**src/rtl/hazard_pkg.sv**
```systemverilog
// hazard_pkg: FSM state encoding and write-back select codes shared by the
// hazard controller and the forwarding/write-back muxes.
package hazard_pkg;

   typedef enum logic [1:0] {
      ST_RUN      = 2'd0,
      ST_MEM_WAIT = 2'd1,
      ST_FAULT    = 2'd2
   } state_e;

   localparam logic [1:0] WDSEL_ALU = 2'b00;
   localparam logic [1:0] WDSEL_MEM = 2'b01;
   localparam logic [1:0] WDSEL_PC4 = 2'b10;
   localparam logic [1:0] WDSEL_IMM = 2'b11;

endpackage

```
**src/rtl/sat_counter.sv**
```systemverilog
// sat_counter: event counter that sticks at all-ones instead of wrapping.
module sat_counter #(
   parameter int CNT_W = 32
) (
   input  logic             clk,
   input  logic             rst,
   input  logic             inc,
   output logic [CNT_W-1:0] count
);

   logic [CNT_W-1:0] cnt_q, cnt_d;

   always_comb cnt_d = (inc && !(&cnt_q)) ? cnt_q + CNT_W'(1) : cnt_q;

   always_ff @(posedge clk) begin
      if (rst) cnt_q <= '0;
      else     cnt_q <= cnt_d;
   end

   assign count = cnt_q;

endmodule

```
**src/rtl/pipeline_hazard_ctrl.sv**
```systemverilog
// pipeline_hazard_ctrl: stall/flush sequencer for the 5-stage pipe (load-use,
// taken-branch squash, dmem freeze with timeout fault) plus perf counters.
module pipeline_hazard_ctrl
   import hazard_pkg::*;
#(
   parameter int REG_W   = 5,
   parameter int WDSEL_W = 2,
   parameter int MEM_TMO = 15,
   parameter int CNT_W   = 32
) (
   input  logic               clk,
   input  logic               rst,
   input  logic [REG_W-1:0]   ID_rR1,
   input  logic [REG_W-1:0]   ID_rR2,
   input  logic               ID_re1,
   input  logic               ID_re2,
   input  logic [REG_W-1:0]   EX_wR,
   input  logic               EX_we,
   input  logic [WDSEL_W-1:0] EX_WDSel,
   input  logic               EX_br_taken,
   input  logic               MEM_req,
   input  logic               dmem_ack,
   output logic               PC_we,
   output logic               IF_ID_we,
   output logic               IF_ID_flush,
   output logic               ID_EX_we,
   output logic               ID_EX_flush,
   output logic               EX_MEM_we,
   output logic               MEM_WB_flush,
   output logic               fault,
   output logic [CNT_W-1:0]   cnt_lu,
   output logic [CNT_W-1:0]   cnt_br,
   output logic [CNT_W-1:0]   cnt_mem
);

   state_e     state_q, state_d;
   logic [3:0] wait_q, wait_d;
   logic       lu, mw, flt, halt, frz, br_act, lu_act;

   always_comb begin
      lu     = EX_we && (EX_WDSel == WDSEL_W'(WDSEL_MEM)) && (EX_wR != '0) &&
               ((ID_re1 && (ID_rR1 == EX_wR)) || (ID_re2 && (ID_rR2 == EX_wR)));
      mw     = MEM_req && !dmem_ack;
      flt    = (state_q == ST_FAULT);
      halt   = rst || flt;
      // Priority FAULT > mem freeze > branch squash > load-use stall.
      frz    = !flt && mw;
      br_act = !flt && !mw && EX_br_taken;
      lu_act = !flt && !mw && !EX_br_taken && lu;
   end

   always_comb begin
      PC_we        = !halt && !frz && !lu_act;
      IF_ID_we     = !halt && !frz && !lu_act;
      IF_ID_flush  = halt || br_act;
      ID_EX_we     = !halt && !frz;
      ID_EX_flush  = halt || br_act || lu_act;
      EX_MEM_we    = !halt && !frz;
      MEM_WB_flush = halt || frz;
      fault        = flt;
   end

   // wait_q counts MEM_WAIT cycles; entry from RUN loads 1 since wait_q is 0 there.
   always_comb begin
      state_d = flt ? ST_FAULT :
                !mw ? ST_RUN :
                ((state_q == ST_MEM_WAIT) && (wait_q == 4'(MEM_TMO))) ? ST_FAULT :
                ST_MEM_WAIT;
      wait_d  = (flt || !mw) ? 4'd0 : wait_q + 4'd1;
   end

   always_ff @(posedge clk) begin
      if (rst) begin
         state_q <= ST_RUN;
         wait_q  <= 4'd0;
      end else begin
         state_q <= state_d;
         wait_q  <= wait_d;
      end
   end

   sat_counter #(.CNT_W(CNT_W)) u_cnt_lu (
      .clk(clk), .rst(rst), .inc(lu_act), .count(cnt_lu)
   );

   sat_counter #(.CNT_W(CNT_W)) u_cnt_br (
      .clk(clk), .rst(rst), .inc(br_act), .count(cnt_br)
   );

   sat_counter #(.CNT_W(CNT_W)) u_cnt_mem (
      .clk(clk), .rst(rst), .inc(frz), .count(cnt_mem)
   );

endmodule
```
**config.mk**
```make
export PLATFORM = ihp-sg13g2
export DESIGN_NAME = pipeline_hazard_ctrl
export DESIGN_NICKNAME = d
export VERILOG_FILES = /design/src/rtl/hazard_pkg.sv /design/src/rtl/sat_counter.sv /design/src/rtl/pipeline_hazard_ctrl.sv
export SDC_FILE = /design/constraint.sdc
export NUM_CORES = 1
export LEC_CHECK = 0
export BUFFER_PORTS_ARGS = -buffer_cell sg13g2_buf_2
export CORE_AREA = 18 18 185 147
export CTS_CLUSTER_SIZE = 8
export DETAILED_ROUTE_END_ITERATION = 7
export DIE_AREA = 0 0 203 165
export PLACE_DENSITY = 0.82
export RECOVER_POWER = 50
export SLEW_MARGIN = 20
export SYNTH_ARGS = -nofsm -noshare
export SYNTH_HDL_FRONTEND = slang
export SYNTH_SLANG_ARGS = --single-unit
```
**constraint.sdc**
```tcl
create_clock -name clk -period 1.4 [get_ports clk]
set_input_delay 0.28 -clock clk [delete_from_list [all_inputs] [get_ports clk]]
set_output_delay 0.28 -clock clk [all_outputs]
set_load 0.05 [all_outputs]
```
==> metrics.txt, run 1 <==
Initial Util 49.3%; dpl cells 924; r2r endpoint u_cnt_lu.count[29]; most frequent cell after synthesis nor2_1; routed wire length per instance 22.6 um; RSZ-0062 raised after global routing yes; # DRC 0; clock transition at the registers of the reported paths 30 ps; Num CTS Buffers 17; cells taking the most area after synthesis dfrbpq_1, nor2_1, xnor2_1, xor2_1, nand3_1; synthesized flop and latch total 102; largest net degree at the start of global routing 17; period utilisation layout 112%; Worst Setup Start Kind flip-flop; Layout Area Growth over Synthesis 40.7%; fin crit period 1570 ps; setup ws final -168 ps; CTS tree built; Seq. cell area 5100 um^2; Die Y 165 um; Peak VDD IR 15.9 mV; via count 5,417; final count of hold timing violations 0; Worst Min Path Start rst; Placement Rows 33; Nets 1,026; PwrDens 478 nW/um^2; share of the synthesized area in the top cell type 48.7%; number of global-route vias before repair 5,478; leading area contributor after synthesis dfrbpq_1; post-synthesis mux area share 1.95%; worst relative slew slack 89.8%; Crit path required time 1120 ps; number of I/O pins 129; clk buf depth 2; Tightest Hold Check Type in -> reg; fin. max-slew vios 0; # setup viols final 16; worst r2r src state_q[0]; clock sink count 102; hold depth 2; CP endpoint kind output pin; Synth cell types 32; setup TNS -995 ps; synthesized cell area 10,300 um^2; Die X 203 um; WHS Endpoint u_cnt_br.count[3]; YS warnings 1; Syn Inst Count 620; GRT Residual Overflow 0; placeable core area 20,800 um^2; DR pass1 iterations 5; Synth top cells by count nor2_1, dfrbpq_1, xnor2_1; Root Buffer buf_8; Clock Skew 6.62 ps; main combinational cell family by area after synthesis simple AND/OR/NAND/NOR gates; IO buf count 128; DPL Wire Length 16.8 mm; kind of critical path reg -> out; # fillers 1,013; first-pass GRT wire length 34.5 mm; number of antenna violations at the first check in global routing 0; layout cell share with drive strength beyond 1 22.1%; R2R cell count 11; failing checks fanout limit, setup timing; Simple-Gate Fraction of Synth Area 32.1%; CTS H-tree depth 4; Primary FF master, synth dfrbpq_1; Clock Latency Late Sink 300 ps; # diodes 0; Multi-input gate area 5140 um^2; Vias/cell 5.34; Routed Antenna Nets 0; R2R setup slack -80 ps; WP data arrival 1290 ps; GRT Total Usage 8.89%; sequential area share after synthesis 48.7%; Post-CTS Hold Buffers 0; max-cap violations 0; Post-Syn Area per Cell 16.5 um^2; maximum fanout along the worst path 3; pins over their fanout limit 1; outcome complete, but fails checks; GP Congestion 0.601; Max Fclk 0.638 GHz; Slew @ Worst Pin 256 ps; 1st-iter DRT viols 299; # Taps 0; post-route insts no fill 1,014; Routed Wire Length 22.9 mm; hold_ws 197 ps; post-synthesis xor/xnor area fraction 11.8%; DIE AREA 33,500 um^2; Compound-Gate Fraction of Synth Area 1.86%; Lkg Pwr 475 nW
==> cell usage in the layout (no fill, tap or decap), types with 13 or more instances in the layout <==
master and n:
nand4_1 27, nand3_1 36, nor2b_1 15, buf_1 199, nor2_1 108, tiehi 102
xnor2_1 55, buf_2 80, and4_1 18, buf_16 16, a21oi_1 13, nor3_1 25
dfrbpq_2 58, nand2_1 33, nor4_2 22, xor2_1 28, nor3_2 13, dfrbpq_1 44
inv_1 29
==> cell families (layout without fill, tap and decap cells) <==
group	count (synthesis)	count (layout)
compound gates	20	20
simple gates	350	350
flops	102	102
other cells	1	102
mux	11	11
buf+inv	53	346
xor+xnor	83	83
==> report_power, final <==
| group | internal [mW] | switching, mW |
|---|---|---|
| logic | 0.0920 | 0.168 |
| registers | 3.97 | 0.00461 |
| clock network | 1.77 | 0.891 |
==> worst max-delay path, stage by stage (launching register included) <==
cell	delay (ps)
dfrbpq_2	190
nand2b_2	100
inv_2	40
nor4_2	130
buf_8	120
nand2_2	60
nor2_2	140
or2_1	130
buf_8	90
==> timing repair <==
item,in CTS,in global routing
pin swaps,16,62
endpoints found under the setup margin,36,93
setup buffers,24,36
resized for setup,11,47
endpoints found under the hold margin,0,0
==> routing by layer <==
layer   global-route usage (%)  wire, um
Metal2                    21.8     12000
Metal5                       0         0
Metal4                  0.0691       545
Metal3                    14.7     10400
==> state kept, by name, summed over array words and instances (netlist names) <==
name / count
u_cnt_mem.count: 32
state_q: 2
u_cnt_br.count: 32
wait_q: 4
u_cnt_lu.count: 32
==> stage by stage <==
stage	setup WS (ps)	util (%)	instance area (um^2)	power (mW)
after global routing	-274	69.4	14400	7.07
after CTS	-179	67.2	14000	6.91
after detailed placement	-126	62.1	12900	4.23
after global placement	-108	62.1	12900	4.23
after floorplan	-57.3	-	11100	4.15
final	-168	69.4	14400	6.89
==> worst max path at each step <==
stage               slack, ps                   to  startpoint
global route             -270          ID_EX_flush  state_q[0]
detailed placement       -130  u_cnt_mem.count[25]     MEM_req
CTS                      -180          ID_EX_flush  state_q[0]
floorplan                 -60                PC_we    EX_wR[4]
finish                   -170          ID_EX_flush  state_q[0]
global placement         -110          ID_EX_flush    EX_wR[4]
==> final cells by class <==
type	count	area share, %
Multi-Input combinational cell	464	35.6
Clock inverter	10	0.377
Tie cell	102	5.13
Sequential cell	102	35.4
Inverter	21	0.818
Clock buffer	22	5.45
Timing Repair Buffer	293	17.2
(Power assumes the default switching activity.)
==> inputs of run 2 (changes only) <==
Settings changed: GPL_ROUTABILITY_DRIVEN from default to 0, SKIP_LAST_GASP from default to 1.
==> run 2 against run 1 <==
The run still ends with fanout limit, setup timing unresolved; global-route usage unchanged; utilization down 0.15 points; first-iteration DRC count down 4.3%; clock-buffer cell count unchanged; sequential share of layout area up 0.076 points; non-clock buffer count down 4; total power about the same; via count down 0.28%; critical path depth unchanged; combinational power about the same; sequential cell count unchanged; critical path type unchanged.
==> metrics.txt, run 2 (synthesized netlist as in run 1, its figures left out) <==
worst relative slew slack 89.8%; Gate power share 3.8%; placeable core area 20,800 um^2; most common cell after layout, fill and taps aside buf_1; Die Y 165 um; Initial Util 49.3%; Clock Latency Late Sink 300 ps; maximum fanout along the worst path 3; Worst Setup EP ID_EX_flush; clk buf depth 2; Peak VDD IR 15.9 mV; Critical Path Max Stage Delay 190 ps; fin crit period 1560 ps; failing checks fanout limit, setup timing; Num CTS Buffers 17; Worst Setup Start Kind flip-flop; worst path bufs/invs 3; routed wire length per instance 22.6 um; setup ws final -164 ps; setup TNS -950 ps; Slew @ Worst Pin 256 ps; pins over their fanout limit 1; Tightest Hold Check Type in -> reg; number of global-route vias before repair 5,478; crit-path most repeated cell buf_8; Post-Place Cell Area 12,900 um^2; CTS H-tree depth 4; r2r endpoint u_cnt_lu.count[24]; max-cap violations 0; clock transition at the registers of the reported paths 30 ps; DPL Wire Length 16.8 mm; Root Buffer buf_8; layout cell share with drive strength beyond 1 22.1%; RSZ-0062 raised after global routing yes; R2R setup slack -80 ps; Routed Antenna Nets 0; stages on the worst setup path 8; CP endpoint kind output pin; Nets 1,022; Post-CTS Hold Buffers 0; GRT Residual Overflow 0; design area 14,400 um^2; number of I/O pins 129; Sequential Power Share 57.6%; clock sink count 102; GRT Total Usage 8.89%; Crit. Startpoint state_q[0]; worst-path cell chain nand2b_2 -> inv_2 -> nor4_2 -> buf_8 -> nand2_2 -> nor2_2 -> or2_1 -> buf_8; switching power 1.06 mW; pre-CTS setup slack -126 ps; Routed Wire Length 22.8 mm; Internal 5.83 mW; period utilisation layout 112%; number of antenna violations at the first check in global routing 0; R2R cell count 12; fin. max-slew vios 0; WP data arrival 1280 ps; # Taps 0; DIE AREA 33,500 um^2; Crit path required time 1120 ps; via count 5,402; 1st-iter DRT viols 286; CTS tree built; IO buf count 128; hold_ws 195 ps; final count of hold timing violations 0; worst r2r src state_q[0]; first-pass GRT wire length 34.5 mm; DR pass1 iterations 5; Max Fclk 0.639 GHz; Layout Area Growth over Synthesis 40.4%; commonest non-fill, non-tap cells in the layout buf_1, nor2_1, tiehi; Vias/cell 5.35; PwrDens 479 nW/um^2; kind of critical path reg -> out; final core utilization 69.3%; largest net degree at the start of global routing 17; # DRC 0; Placement Rows 33; slowest CP cell dfrbpq_2; Lkg Pwr 477 nW; # diodes 0; Clock Skew 5.60 ps; # setup viols final 16; switch share 15.4%; outcome complete, but fails checks; Clk network pwr share 38.6%; delay-heaviest family, CP simple AND/OR/NAND/NOR gates; Die X 203 um
[run 2: per-stage QoR]
stage	power (mW)	cells
floorplan	4.15	721
global placement	4.23	924
detailed placement	4.23	924
CTS	6.91	979
global route	7.07	1010
finish	6.89	1010
[run 2: timing repair]
item / 4_1_cts / 5_1_grt
setup endpoints to repair: 36 / 93
gates resized for setup: 11 / 45
pin swaps: 14 / 59
setup buffers: 24 / 32
[run 2: power by group through the flow]
stage	Combinational, mW	Clock [mW]	Sequential, mW
finish	0.260	2.66	3.97
global route	0.285	2.82	3.97
CTS	0.239	2.70	3.97
detailed placement	0.227	0	4.01
global placement	0.224	0	4.01
floorplan	0.131	0	4.02
[run 2: how the worst min path moves through the flow]
stage	slack (ps)	start	to	cells past startpoint
floorplan	270	wait_q[0]	wait_q[0]	1
global route	180	rst	u_cnt_br.count[3]	2
detailed placement	290	wait_q[0]	wait_q[0]	1
CTS	180	rst	u_cnt_br.count[3]	2
finish	200	rst	u_cnt_br.count[3]	2
global placement	290	wait_q[0]	wait_q[0]	1
[run 2: cell type report]
| class | count | area (um^2) |
|---|---|---|
| fill | 1012 | 6390 |
| multi-input combinational | 464 | 5140 |
| sequential | 102 | 5100 |
| timing repair buffer | 289 | 2450 |
| clock buffer | 22 | 786 |
| tie | 102 | 740 |
| inverter | 21 | 118 |
| clock inverter | 10 | 54.4 |
[run 2: per-layer routing]
| layer | global-route usage (%) | vias to the layer above | wire (um) | share of wire (%) |
|---|---|---|---|---|
| Metal2 | 21.8 | 2426 | 11900 | 52 |
| Metal3 | 14.7 | 119 | 10300 | 45 |
| Metal1 | - | 2857 | - | - |
| Metal5 | 0 | - | 0 | 0 |
| Metal4 | 0.0691 | 0 | 641 | 2.8 |
[run 2: worst reg2reg max path, stage delays in order (launching register included)]
cell	delay [ps]
dfrbpq_2	190
nand2b_2	100
inv_2	40
nor4_2	130
buf_8	120
buf_1	80
buf_8	80
nand3_1	120
buf_1	110
buf_2	80
nor4_2	140
xnor2_1	110
nor2_1	70
